Note: the PDK is modified. The flow below ran on IHP SG13G2 with a modified .lib file, in which the cells' delays, pin capacitances and power were randomly rescaled. The results are therefore not those of the original IHP SG13G2. The other PDK files (.lef, .gds, wire RC) are unchanged.

[config.mk]
export PLATFORM = ihp-sg13g2
export DESIGN_NAME = ip_send
export DESIGN_NICKNAME = d
export VERILOG_FILES = /design/src/rtl/ip_send.sv
export SDC_FILE = /design/constraint.sdc
export NUM_CORES = 1
export LEC_CHECK = 0
export BUFFER_PORTS_ARGS = -buffer_cell sg13g2_buf_2
export CAP_MARGIN = 20
export CORE_MARGIN = 24
export CORE_UTILIZATION = 50
export DETAILED_ROUTE_END_ITERATION = 8
export LIB_FILES = /design/modified/sg13g2_stdcell_typ_1p20V_25C.lib
export PLACE_DENSITY = 0.69
export SLEW_MARGIN = 10
export SYNTH_ARGS = -nofsm -noshare
export SYNTH_HDL_FRONTEND = slang
export SYNTH_SLANG_ARGS = --single-unit
[constraint.sdc]
create_clock -name clk -period 2.5 [get_ports clk]
set_input_delay 0.375 -clock clk [delete_from_list [all_inputs] [get_ports clk]]
set_output_delay 0.375 -clock clk [all_outputs]
set_load 0.01 [all_outputs]
[src/rtl/ip_send.sv]
// ip_send: IPv4 transmit framer; buffers UDP bytes in a FIFO and prepends a 20-byte header with checksum.
// Define IP_ID_INC_EN to make the identification field count packets; otherwise it stays 0000.
module ip_send #(
   parameter int          FIFO_DEPTH = 64,
   parameter logic [31:0] SRC_IP     = 32'hC0A8010A,
   parameter logic [7:0]  TTL        = 8'h40
) (
   input  logic        clk,
   input  logic        reset,
   input  logic        udp_axis_tvalid_in,
   input  logic [7:0]  udp_axis_tdata_in,
   input  logic        udp_axis_tlast_in,
   input  logic [31:0] ip_addr_in,
   input  logic [15:0] length_in,
   input  logic        ip_axis_tready_in,
   output logic        ip_axis_tvalid_out,
   output logic [7:0]  ip_axis_tdata_out,
   output logic        ip_axis_tlast_out,
   output logic [31:0] ip_dest_out,
   output logic        busy_out,
   output logic        overflow_out
);
   localparam int AW = $clog2(FIFO_DEPTH);

   typedef enum logic [2:0] {IDLE, CSUM0, CSUM1, CSUM2, HDR, PAYLOAD} state_t;
   state_t state, state_nx;

   logic [8:0]  mem [FIFO_DEPTH];
   logic [8:0]  head;
   logic [AW:0] wr_ptr, rd_ptr, count;
   logic        empty, full, push, pop, sop, meta_valid, meta_block, hdr_done, pkt_done, overflow;
   logic [31:0] meta_ip, dst;
   logic [15:0] meta_len, tl, total_len, csum, id;
   logic [19:0] sum, sum0, fold;
   logic [4:0]  cnt;
   logic [7:0]  hdr [20];

   assign count      = wr_ptr - rd_ptr;
   assign empty      = count == '0;
   assign full       = count[AW];
   assign head       = mem[rd_ptr[AW-1:0]];
   assign pop        = state == PAYLOAD && !empty && ip_axis_tready_in;
   // a pop in the same cycle frees the slot, so a write on full is not a drop
   assign push       = udp_axis_tvalid_in && (!full || pop);
   assign meta_block = meta_valid && state != PAYLOAD;
   assign hdr_done   = state == HDR && ip_axis_tready_in && cnt == 5'd19;
   assign pkt_done   = pop && head[8];

   assign tl   = meta_len + 16'd20;
   assign sum0 = 20'h04500 + {4'h0, tl} + {4'h0, id} + 20'h04000 + {4'h0, TTL, 8'h11}
               + {4'h0, SRC_IP[31:16]} + {4'h0, SRC_IP[15:0]} + {4'h0, meta_ip[31:16]} + {4'h0, meta_ip[15:0]};
   assign fold = {4'h0, sum[15:0]} + {16'h0, sum[19:16]};
   assign hdr  = '{8'h45, 8'h00, total_len[15:8], total_len[7:0], id[15:8], id[7:0], 8'h40, 8'h00,
                   TTL, 8'h11, csum[15:8], csum[7:0], SRC_IP[31:24], SRC_IP[23:16], SRC_IP[15:8],
                   SRC_IP[7:0], dst[31:24], dst[23:16], dst[15:8], dst[7:0]};

   always_ff @(posedge clk)
      if (push) mem[wr_ptr[AW-1:0]] <= {udp_axis_tlast_in, udp_axis_tdata_in};

   always_ff @(posedge clk or posedge reset) begin
      if (reset) begin
         wr_ptr     <= '0;
         rd_ptr     <= '0;
         sop        <= 1'b1;
         meta_valid <= 1'b0;
         meta_ip    <= '0;
         meta_len   <= '0;
         overflow   <= 1'b0;
      end else begin
         if (push) wr_ptr <= wr_ptr + 1'b1;
         if (pop) rd_ptr <= rd_ptr + 1'b1;
         if (push) sop <= udp_axis_tlast_in;
         if ((udp_axis_tvalid_in && !push) || (push && sop && meta_block)) overflow <= 1'b1;
         if (push && sop && !meta_block) begin
            meta_ip    <= ip_addr_in;
            meta_len   <= length_in;
            meta_valid <= 1'b1;
         end else if (hdr_done) meta_valid <= 1'b0;
      end
   end

`ifdef IP_ID_INC_EN
   always_ff @(posedge clk or posedge reset)
      if (reset) id <= '0;
      else if (pkt_done) id <= id + 1'b1;
`else
   assign id = 16'h0000;
`endif

   always_ff @(posedge clk or posedge reset) begin
      if (reset) begin
         sum       <= '0;
         csum      <= '0;
         total_len <= '0;
         dst       <= '0;
         cnt       <= '0;
      end else begin
         if (state == CSUM0) begin
            sum       <= sum0;
            total_len <= tl;
            dst       <= meta_ip;
         end
         if (state == CSUM1) sum <= fold;
         if (state == CSUM2) csum <= ~fold[15:0];
         if (state == HDR && ip_axis_tready_in) cnt <= hdr_done ? 5'd0 : cnt + 5'd1;
      end
   end

   always_ff @(posedge clk or posedge reset)
      if (reset) state <= IDLE;
      else state <= state_nx;

   always_comb begin
      state_nx = state;
      case (state)
         IDLE:    if (meta_valid) state_nx = CSUM0;
         CSUM0:   state_nx = CSUM1;
         CSUM1:   state_nx = CSUM2;
         CSUM2:   state_nx = HDR;
         HDR:     if (hdr_done) state_nx = PAYLOAD;
         PAYLOAD: if (pkt_done) state_nx = IDLE;
         default: state_nx = IDLE;
      endcase
      ip_axis_tvalid_out = state == HDR || (state == PAYLOAD && !empty);
      ip_axis_tdata_out  = state == HDR ? hdr[cnt] : (state == PAYLOAD && !empty) ? head[7:0] : 8'h00;
      ip_axis_tlast_out  = state == PAYLOAD && !empty && head[8];
   end

   assign ip_dest_out  = dst;
   assign busy_out     = state != IDLE;
   assign overflow_out = overflow;
endmodule

[ihp-sg13g2_excerpts/config.mk]
# Some lines of ihp-sg13g2/config.mk
# A value set with ?= is a default, which the design's own settings replace.
export DONT_USE_CELLS += \
sg13g2_lgcp_1 \
sg13g2_sighold \
sg13g2_slgcp_1 \
sg13g2_dfrbp_2
export IO_PLACER_V ?= Metal2
export IO_PLACER_H ?= Metal3
export CORE_MARGIN ?= 17.5
export PLACE_DENSITY ?= 0.65
export MIN_ROUTING_LAYER    ?= Metal2
export MAX_ROUTING_LAYER    ?= Metal5
[ihp-sg13g2_excerpts/tech.lef]
# Some lines of ihp-sg13g2/lef/sg13g2_tech.lef
LAYER Metal2
  TYPE ROUTING ;
  DIRECTION VERTICAL ;
  PITCH 0.48 ;
  WIDTH 0.20 ;
END Metal2
LAYER Metal3
  TYPE ROUTING ;
  DIRECTION HORIZONTAL ;
  PITCH 0.42 ;
  WIDTH 0.20 ;
END Metal3
LAYER Metal4
  TYPE ROUTING ;
  DIRECTION VERTICAL ;
  PITCH 0.48 ;
  WIDTH 0.20 ;
END Metal4
LAYER Metal5
  TYPE ROUTING ;
  DIRECTION HORIZONTAL ;
  PITCH 0.42 ;
  WIDTH 0.20 ;
END Metal5
# Some lines of ihp-sg13g2/lef/sg13g2_stdcell.lef
SITE CoreSite
  CLASS CORE ;
  SIZE 0.48 BY 3.78 ;
END CoreSite
[ihp-sg13g2_excerpts/setRC.tcl]
# Some lines of ihp-sg13g2/setRC.tcl
# kohm/um and pF/um, for estimates until the routed wires are extracted.
set_layer_rc -layer Metal2 -resistance 2.53519E-03 -capacitance 1.69121E-04
set_layer_rc -layer Metal3 -resistance 1.54329E-03 -capacitance 1.82832E-04
set_layer_rc -layer Metal4 -resistance 6.31424E-04 -capacitance 1.66454E-04
set_layer_rc -layer Metal5 -resistance 6.84051E-04 -capacitance 8.57431E-05
set_wire_rc -signal -resistance 2.07259E-03 -capacitance 1.73072E-04
set_wire_rc -clock -resistance 2.48603E-03 -capacitance 1.44812E-04
[ihp-sg13g2_excerpts/modified/cells.lib]
/* modified .lib: these are not the original PDK's values */
/* Excerpt of the modified library that the flow read. It holds, for a selection of cell families,
   the type with the most total area after synthesis. Some cells of the worst setup path after
   layout are included. Delay tables are given for some arcs of that path, cut to the rows and
   columns near its slews and loads. Where several tables fit an arc's edges, the slowest sets its
   delay; tables that set no delay on this path are left out. Further tables are examples, with
   their first few index points only. Everything else is left out. */
/* /design/modified/sg13g2_stdcell_typ_1p20V_25C.lib (modified) */
library (sg13g2_stdcell_typ_1p20V_25C) {
  delay_model : table_lookup;
  capacitive_load_unit (1,pf);
  leakage_power_unit : "1pW";
  time_unit : "1ns";
  voltage_unit : "1V";
  nom_voltage : 1.2;
  power_lut_template (POWER_7x7ds1) {
    variable_1 : input_transition_time;
    variable_2 : total_output_net_capacitance;
  }
  lu_table_template (TIMING_DELAY_7x7ds1) {
    variable_1 : input_net_transition;
    variable_2 : total_output_net_capacitance;
  }
  power_lut_template (passive_POWER_7x1ds1) {
    variable_1 : input_transition_time;
  }
  cell (sg13g2_a22oi_1) {
    area : 10.8486;
    cell_leakage_power : 133.31;
    pin (Y) {
      direction : "output";
      function : "!((A1*A2)+(B1*B2))";
      max_capacitance : 0.3;
      timing () {
        related_pin : "A2";
        timing_sense : negative_unate;
        timing_type : combinational;
        when : "(A1 * B1)";
        cell_rise (TIMING_DELAY_7x7ds1) {
          index_1 ("0.0186, 0.0966");
          index_2 ("0.001, 0.0234");
          values ( \
            "0.0472714, 0.147971", \
            "0.0704066, 0.173982" \
          );
        }
      }
    }
    pin (A1) {
      direction : "input";
      capacitance : 0.00198631;
    }
    pin (A2) {
      direction : "input";
      capacitance : 0.00198124;
    }
    pin (B1) {
      direction : "input";
      capacitance : 0.00194424;
    }
    pin (B2) {
      direction : "input";
      capacitance : 0.00192985;
    }
  }
  cell (sg13g2_and2_1) {
    area : 9.072;
    cell_leakage_power : 158.251;
    pin (X) {
      direction : "output";
      function : "(A*B)";
      max_capacitance : 0.3;
      timing () {
        related_pin : "A";
        timing_sense : positive_unate;
        timing_type : combinational;
        cell_rise (TIMING_DELAY_7x7ds1) {
          index_1 ("0.0186, 0.0966, 0.174");
          index_2 ("0.001, 0.0234");
          values ( \
            "0.0629826, 0.128328", \
            "0.0935628, 0.159833", \
            "0.11363, 0.180685" \
          );
        }
      }
    }
    pin (A) {
      direction : "input";
      capacitance : 0.00190692;
    }
    pin (B) {
      direction : "input";
      capacitance : 0.00190209;
    }
  }
  cell (sg13g2_buf_1) {
    area : 7.2576;
    cell_leakage_power : 110.317;
    pin (X) {
      direction : "output";
      function : "A";
      max_capacitance : 0.3;
      internal_power () {
        related_pin : "A";
        rise_power (POWER_7x7ds1) {
          index_1 ("0.0186, 0.0966, 0.174");
          index_2 ("0.001, 0.0234, 0.039");
          values ( \
            "0.00480011, 0.00514451, 0.00513567", \
            "0.00457216, 0.00485445, 0.00491896", \
            "0.00460407, 0.00481116, 0.0048184" \
          );
        }
      }
    }
    pin (A) {
      direction : "input";
      capacitance : 0.00178808;
    }
  }
  cell (sg13g2_buf_2) {
    area : 9.072;
    pin (X) {
      direction : "output";
      function : "A";
      max_capacitance : 0.6;
      timing () {
        related_pin : "A";
        timing_sense : positive_unate;
        timing_type : combinational;
        cell_fall (TIMING_DELAY_7x7ds1) {
          index_1 ("0.0186, 0.0966");
          index_2 ("0.001, 0.0468");
          values ( \
            "0.0677629, 0.13605", \
            "0.108035, 0.177765" \
          );
        }
      }
    }
    pin (A) {
      direction : "input";
      capacitance : 0.00206922;
    }
  }
  cell (sg13g2_dfrbpq_1) {
    area : 48.9888;
    cell_leakage_power : 541.147;
    pin (Q) {
      direction : "output";
      function : "IQ";
      max_capacitance : 0.3;
      timing () {
        related_pin : "CLK";
        timing_sense : non_unate;
        timing_type : rising_edge;
        cell_rise (TIMING_DELAY_7x7ds1) {
          index_1 ("0.0186, 0.0966");
          index_2 ("0.0234, 0.039, 0.0648, 0.108");
          values ( \
            "0.17946, 0.214546, 0.272761, 0.36959", \
            "0.210359, 0.245539, 0.303463, 0.400356" \
          );
        }
      }
    }
    pin (CLK) {
      direction : "input";
      capacitance : 0.00202187;
      internal_power () {
        rise_power (passive_POWER_7x1ds1) {
          index_1 ("0.0186, 0.0966");
          values ( \
            "0.00839557, 0.00810198" \
          );
        }
      }
    }
    pin (D) {
      direction : "input";
      capacitance : 0.00103632;
    }
    pin (RESET_B) {
      direction : "input";
      capacitance : 0.00371326;
    }
    ff (IQ,IQN) {
      clear : "RESET_B'";
      clocked_on : "CLK";
      next_state : "D";
    }
  }
  cell (sg13g2_inv_1) {
    area : 5.4432;
    cell_leakage_power : 69.3035;
    pin (Y) {
      direction : "output";
      function : "!(A)";
      max_capacitance : 0.3;
      timing () {
        related_pin : "A";
        timing_sense : negative_unate;
        timing_type : combinational;
        cell_fall (TIMING_DELAY_7x7ds1) {
          index_1 ("0.0186, 0.0966, 0.174");
          index_2 ("0.001, 0.0234, 0.039");
          values ( \
            "0.0186908, 0.0678193, 0.100212", \
            "0.0373031, 0.110779, 0.146153", \
            "0.0473824, 0.142781, 0.184402" \
          );
        }
      }
    }
    pin (A) {
      direction : "input";
      capacitance : 0.00263805;
    }
  }
  cell (sg13g2_mux2_1) {
    area : 18.144;
    cell_leakage_power : 359.655;
    pin (X) {
      direction : "output";
      function : "(!S*A0)+(S*A1)";
      max_capacitance : 0.3;
      internal_power () {
        related_pin : "S";
        rise_power (POWER_7x7ds1) {
          index_1 ("0.0186, 0.0966");
          index_2 ("0.001, 0.0234, 0.039");
          values ( \
            "0.00943984, 0.00983566, 0.00986426", \
            "0.00934485, 0.0097206, 0.00978134" \
          );
        }
      }
    }
    pin (A0) {
      direction : "input";
      capacitance : 0.00247469;
    }
    pin (A1) {
      direction : "input";
      capacitance : 0.0025673;
    }
    pin (S) {
      direction : "input";
      capacitance : 0.00449478;
    }
  }
  cell (sg13g2_mux4_1) {
    area : 38.1024;
    pin (X) {
      direction : "output";
      function : "(A0*(!S0*!S1))+(A1*(S0*!S1))+(A2*(!S0*S1))+(A3*(S0*S1))";
      max_capacitance : 0.3;
      timing () {
        related_pin : "A2";
        timing_sense : positive_unate;
        timing_type : combinational;
        cell_fall (TIMING_DELAY_7x7ds1) {
          index_1 ("0.0186, 0.0966, 0.174");
          index_2 ("0.001, 0.0234");
          values ( \
            "0.152896, 0.22584", \
            "0.181646, 0.2546", \
            "0.204423, 0.277561" \
          );
        }
      }
    }
    pin (A0) {
      direction : "input";
      capacitance : 0.00247634;
    }
    pin (A1) {
      direction : "input";
      capacitance : 0.00245617;
    }
    pin (A2) {
      direction : "input";
      capacitance : 0.00247513;
    }
    pin (A3) {
      direction : "input";
      capacitance : 0.0025301;
    }
    pin (S0) {
      direction : "input";
      capacitance : 0.00734141;
    }
    pin (S1) {
      direction : "input";
      capacitance : 0.00446606;
    }
  }
  cell (sg13g2_nand2_1) {
    area : 7.2576;
    cell_leakage_power : 69.8712;
    pin (Y) {
      direction : "output";
      function : "!(A*B)";
      max_capacitance : 0.3;
      timing () {
        related_pin : "A";
        timing_sense : negative_unate;
        timing_type : combinational;
        cell_rise (TIMING_DELAY_7x7ds1) {
          index_1 ("0.0186, 0.0966, 0.174");
          index_2 ("0.001, 0.0234, 0.039");
          values ( \
            "0.0149939, 0.0573278, 0.0858634", \
            "0.0288457, 0.0854786, 0.115032", \
            "0.0357583, 0.107783, 0.140866" \
          );
        }
      }
    }
    pin (A) {
      direction : "input";
      capacitance : 0.00187585;
    }
    pin (B) {
      direction : "input";
      capacitance : 0.00193578;
    }
  }
  cell (sg13g2_nor2_1) {
    area : 7.2576;
    cell_leakage_power : 154.238;
    pin (Y) {
      direction : "output";
      function : "!(A+B)";
      max_capacitance : 0.3;
      timing () {
        related_pin : "A";
        timing_sense : negative_unate;
        timing_type : combinational;
        cell_rise (TIMING_DELAY_7x7ds1) {
          index_1 ("0.0186, 0.0966, 0.174");
          index_2 ("0.001, 0.0234, 0.039");
          values ( \
            "0.0348168, 0.143521, 0.218038", \
            "0.0544568, 0.169353, 0.24412", \
            "0.0651284, 0.191893, 0.267614" \
          );
        }
      }
    }
    pin (A) {
      direction : "input";
      capacitance : 0.0026758;
    }
    pin (B) {
      direction : "input";
      capacitance : 0.00256877;
    }
  }
  cell (sg13g2_o21ai_1) {
    area : 9.072;
    cell_leakage_power : 140.57;
    pin (Y) {
      direction : "output";
      function : "!((A1+A2)*B1)";
      max_capacitance : 0.3;
      timing () {
        related_pin : "A1";
        timing_sense : negative_unate;
        timing_type : combinational;
        cell_rise (TIMING_DELAY_7x7ds1) {
          index_1 ("0.0186, 0.0966");
          index_2 ("0.001, 0.0234");
          values ( \
            "0.0688467, 0.230336", \
            "0.0982087, 0.263713" \
          );
        }
      }
    }
    pin (A1) {
      direction : "input";
      capacitance : 0.00259609;
    }
    pin (A2) {
      direction : "input";
      capacitance : 0.00257226;
    }
    pin (B1) {
      direction : "input";
      capacitance : 0.00247142;
    }
  }
  cell (sg13g2_or2_1) {
    area : 9.072;
    cell_leakage_power : 160.853;
    pin (X) {
      direction : "output";
      function : "(A+B)";
      max_capacitance : 0.3;
      timing () {
        related_pin : "A";
        timing_sense : positive_unate;
        timing_type : combinational;
        cell_rise (TIMING_DELAY_7x7ds1) {
          index_1 ("0.0186, 0.0966");
          index_2 ("0.001, 0.0234, 0.039");
          values ( \
            "0.064258, 0.139469, 0.188982", \
            "0.106625, 0.182432, 0.232006" \
          );
        }
      }
    }
    pin (A) {
      direction : "input";
      capacitance : 0.00180219;
    }
    pin (B) {
      direction : "input";
      capacitance : 0.0016769;
    }
  }
  cell (sg13g2_tiehi) {
    area : 7.2576;
    cell_leakage_power : 71.4213;
    pin (L_HI) {
      direction : "output";
      function : "1";
    }
  }
  cell (sg13g2_xnor2_1) {
    area : 14.5152;
    cell_leakage_power : 362.267;
    pin (Y) {
      direction : "output";
      function : "!(A^B)";
      max_capacitance : 0.3;
      timing () {
        related_pin : "A";
        timing_sense : non_unate;
        timing_type : combinational;
        cell_rise (TIMING_DELAY_7x7ds1) {
          index_1 ("0.0186, 0.0966");
          index_2 ("0.001, 0.0234");
          values ( \
            "0.0484125, 0.165909", \
            "0.0729246, 0.194539" \
          );
        }
      }
    }
    pin (A) {
      direction : "input";
      capacitance : 0.0037666;
    }
    pin (B) {
      direction : "input";
      capacitance : 0.00340917;
    }
  }
}
The following results are with the modified .lib, not the original.
## Cells and area after synthesis, for the excerpt's cell types

Cells by type:

| cell type | count | area of all instances (um^2) |
|---|---|---|
| dfrbpq_1 | 732 | 35859.8 |
| mux2_1 | 672 | 12192.8 |
| mux4_1 | 193 | 7353.8 |
| buf_1 | 233 | 1691.0 |
| xnor2_1 | 86 | 1248.3 |
| o21ai_1 | 121 | 1097.7 |
| nand2_1 | 126 | 914.5 |
| buf_2 | 94 | 852.8 |
| nor2_1 | 116 | 841.9 |
| a22oi_1 | 49 | 531.6 |
| and2_1 | 32 | 290.3 |
| inv_1 | 51 | 277.6 |
| or2_1 | 23 | 208.7 |
| tiehi | 1 | 7.3 |
| other types (25) | 301 | 3661.5 |
| total | 2830 | 67029.3 |

## Cell delays on the worst setup path of the routed design

With extracted wires. A load is pins plus wire; the timer also models wire resistance, so a delay can differ from the table's value at that load.

- Kind: register -> output
- Clock arrival at the launching flip-flop: 0.3577 ns

Arc by arc:

| cell type | pins | edge in and out | wire delay to the input (ns) | slew at the input (ns) | load capacitance (pF) | cell delay (ns) |
|---|---|---|---|---|---|---|
| dfrbpq_1 | CLK to Q | rise to rise | 0.0000 | 0.0268 | 0.0495 | 0.2408 |
| buf_1 | A to X | rise to rise | 0.0012 | 0.1662 | 0.0465 | 0.2577 |
| buf_1 | A to X | rise to rise | 0.0019 | 0.2159 | 0.0626 | 0.3194 |
| mux4_1 | S0 to X | rise to fall | 0.0019 | 0.2878 | 0.0357 | 0.3580 |
| mux4_1 | A2 to X | fall to fall | 0.0018 | 0.1235 | 0.0231 | 0.2612 |
| a22oi_1 | A2 to Y | fall to rise | 0.0006 | 0.0909 | 0.0068 | 0.0956 |
| inv_1 | A to Y | rise to fall | 0.0001 | 0.0788 | 0.0026 | 0.0378 |
| buf_2 | A to X | fall to fall | 0.0000 | 0.0242 | 0.0175 | 0.0951 |

- Arrival: 2.0314 ns
- Required time: 2.1250 ns
- Slack: 0.0936 ns

The following results are with the modified .lib, not the original.
==> summary by stage <==
Run status
The run finished, with violations left. The final reports fail on max-fanout violations.

Cells and area
The share of post-route cells with drive strength above 1 is under 10%. The diode insertion count for antenna repair is 0. The multi-input combinational cells in the finished layout cover a total of between 20000 and 30000 sq um. The total area of sequential cells is 35900 sq um. The total of fill cells in the finished design is around 6.5k. The number of nets in the layout is between 3k and 4k. Cells fill between 50 and 60% of the core in the end. The cell area after layout is approximately 77000 sq um. The layout-stage area growth over the synthesis result is 14.9%.

Floorplan
The die is between 400 and 500 microns wide. The floorplan step defined a die boundary enclosing ~170000 sq um. In this run the vertical extent of the chip is 414 microns. The floorplan has between 90 and 100 rows. The region available for standard cell placement spans around 130000 sq um. During I/O placement, the number of pins put on the boundary was roughly 110.

Tap insertion was completed with 0 tapcells. The initial standard-cell utilization of the core is 50.5%.

Global route
In the global route stage, overall resource usage came out at roughly a tenth. Entering global routing, the biggest net connects 17 pins. Global routing consumed, on the Metal3 layer, 16.3% of the routing resources. The aggregate global routing overflow is 0. The Metal4 usage in global routing is 0.302%. The Metal2 demand-to-capacity share in global routing is between 20% and 30%. The first global-routing pass estimated 197 mm of wire. The initial antenna violation count is 0.

The via count of the first global-routing pass was between 20k and 30k. The most used routing layer is Metal2.

Setup path
The buffers plus inverters on the worst setup path is 4. Traced cell by cell, the critical path runs through buf_1 > buf_1 > mux4_1 > mux4_1 > a22oi_1 > inv_1 > buf_2. STA classifies the critical path endpoint as an output pin. The launching point of the worst reg2reg path is rd_ptr[0].

The worst path required time is ~2.1 ns. The cell at the slowest stage of the critical path is mux4_1. The number of cells on the worst reg-to-reg path is 13.

The endpoint identified for the worst register-to-register timing path is mem[31][4]. The source of the critical timing path is rd_ptr[2]. The sort of element at the start of the critical path is a flop. In this run the register-to-register setup slack is around 0.17 ns. The kind of cell adding the most delay to the critical path is buffers and inverters. Counting buffers and inverters, the worst setup path is 7 cells deep. For this run, the slowest stage of the critical path takes roughly 0.36 ns. By startpoint and endpoint, the worst setup path is classified as flop to output pin. The capture point of the critical path is ip_axis_tdata_out[1].

The maximum fanout encountered on the critical timing path is 7. For the worst setup path, the data arrival time is approximately 2 ns.

Drt
The count of antenna-violating nets left after detailed routing is 0. Using the TritonRoute via totals, the vias-per-cell ratio works out to 6.51. The via count of the routed design is approximately 24k.

After detailed routing, the average wire length per cell comes to about 37 microns. The first TritonRoute pass finished after 5 iterations. The final wirelength is between 100 and 150 mm.

For this block, the initial DRC count from the detailed router was ~1.2k. After detailed routing, the number of remaining DRC violations is 0.

Yosys
The register bit count reported by yosys is about 730. Ranked by total cell area, the synthesized netlist is headed by dfrbpq_1 53%, mux2_1 18%, mux4_1 11%, buf_1 2.5%, xnor2_1 1.9%. The proportion of synthesized chip area in sequential cells is 53.5%. Summing the areas of all compound-gate instances in the mapped netlist gives 4.09% of the synthesized area.

After Yosys synthesis, XOR and XNOR cells account for 2.51% of the synthesized area. The area fraction in and, or, nand and nor cells after synthesis is 5.40%. The leading register cell type out of synthesis is dfrbpq_1. The post-synthesis mux area share is 29.2%. The post-synthesis area per instance is approximately 24 sq um. The synthesized netlist cell count is about 2.8k. In this run the cell area of the synthesized design comes to ~67000 sq um. The count of warnings emitted by yosys is 1. The share of the synthesized area in the top cell type is between 50 and 60%. The most frequently used cell type in the post-synthesis netlist is dfrbpq_1. The netlist uses 39 different library cells. The largest family of logic cells by synthesized area is multiplexers. The commonest cells after synthesis are 732 x dfrbpq_1, 672 x mux2_1, 233 x buf_1. The most area-hungry cell type in the Yosys netlist is dfrbpq_1.

Power and ir drop
Summed over all cells, the static leakage comes to a little under 5 uW. The worst supply voltage drop on vdd is between 0.02 and 0.025 V. The total power of the final layout is a little over 40000 uW. For this design the ratio of total power to cell area is 531 nW/um^2.

Run
The count of maximum capacitance violations is 0.

Clocking
The clock tree from TritonCTS is built. The clock latency reported for the late side of the worst-skew pair is 0.38 ns. The root buffer cell chosen for the clock tree is buf_16. The number of buffers on the longest clock path is 3.

Buffers inserted to repair hold after CTS numbered 0. The number of clock buffers added by TritonCTS is between 100 and 150. Clock-pin slew was measured on the worst setup and hold paths at 0.03 ns.

The clock tree synthesis step divided the H-tree into 4 levels. The number of clock sinks is between 700 and 800.

Timing
The worst max-slew margin expressed relative to the limit is between 70% and 80%. The time the worst path needs with I/O delays and setup is 2.41 ns. The number of setup violations in the final report is 0. The maximum achievable frequency is 0.416 GHz.

Between clock sinks in the finished design, the worst skew comes to ~0.025 ns. The transition time at the pin with the least slew margin is ~0.6 ns. Setup repair after global routing could not meet its margin everywhere.

The number of failing hold endpoints at the final stage came to 0. The max-fanout violation count was 1. The final count of pins violating max slew is 0. Of the available clock period, the critical path in the final layout requires between 90% and 100%. Setup total negative slack on the finished layout was measured at 0 ns.

Placement
The area after detailed placement is between 70000 and 80000 sq um. At the end of routability-driven placement, the weighted congestion stood at slightly above 0.5. Detailed placement finished with a half-perimeter wire length of ~100 mm.

The number of buffer cells added on primary ports is roughly 100.

Min path
The path type of the worst min-delay path is input port to flop.
## power by group
part           switching (uW)  total, uW  internal (uW)
combinational            6620      14900           8300
sequential               1700      17600          15900
clock                    2910       8440           5520
## worst min path at each step
stage | start | to | slack [ns] | depth (start not counted)
global placement | csum[3] | csum[3] | 0.21 | 2
finish | ip_addr_in[19] | meta_ip[19] | 0.19 | 2
detailed placement | csum[3] | csum[3] | 0.21 | 2
CTS | ip_addr_in[25] | meta_ip[25] | 0.11 | 2
floorplan | total_len[14] | total_len[14] | 0.20 | 2
global route | udp_axis_tvalid_in | overflow_out | 0.10 | 2
## logic make-up (layout without fill, tap and decap cells)
family	Yosys count	in the layout
muxes	865	865
DFF	732	732
and+or+nand+nor	432	432
buffers and inverters	415	633
AOI/OAI and AO/OA	269	269
xor gates and xnor gates	116	116
other	1	576
## metal layers
layer / vias to the layer above / wire (microns)
Metal1: 11849 / -
Metal2: 11193 / 69000
Metal3: 530 / 60300
Metal4: 14 / 3830
Metal5: - / 574
## flip-flops by register name, summed over array words and instances, names as in the netlist
name / cells
sum: 19
state: 3
meta_ip: 32
csum: 16
ip_dest_out: 32
sop: 1
overflow_out: 1
meta_valid: 1
mem: 576
cnt: 5
meta_len: 16
total_len: 16
rd_ptr: 7
wr_ptr: 7
## stage by stage
step / cells / hold WS [ns] / setup slack, ns
after global routing: 3623 / 0.103 / -0.0139
after detailed placement: 3508 / 0.214 / 0.192
after CTS: 3622 / 0.110 / 0.000349
after floorplan: 3405 / 0.202 / 0.179
after global placement: 3508 / 0.212 / 0.178
final: 3623 / 0.190 / 0.0936
## cells in the final DEF, fill, tap and decap left out, types with 86 or more instances in the layout
master and count:
dfrbpq_1 731, buf_2 155, nand2_1 126, xnor2_1 86, nor2_1 116, mux4_1 193
mux2_1 672, tiehi 576, o21ai_1 121, buf_1 287, buf_16 114
## timing repair
| action | 4_1_cts | 5_1_grt |
|---|---|---|
| cloned | 0 | 0 |
| setup buffers | 0 | 1 |
| gates resized for setup | 29 | 37 |
| setup endpoints to repair | 9 | 9 |
## worst register-to-register path, stage delays in order, from the launching register on
cell      delay, ns
dfrbpq_2       0.25
buf_1          0.13
xnor2_1        0.08
and4_1         0.11
a21oi_1        0.11
and2_1         0.18
or2_1          0.13
and2_1         0.13
nand4_1        0.16
buf_2          0.21
buf_1          0.16
nor2_1         0.11
buf_1          0.26
mux2_1         0.20
## area by class of cell
type / count / share of cell area, %
tie: 576 / 5.43
inverter: 51 / 0.360
sequential: 732 / 46.5
clock buffer: 114 / 6.68
multi-input combinational: 1682 / 35.8
timing repair buffer: 468 / 5.14
Note: power is estimated with default switching activity, not from simulation.
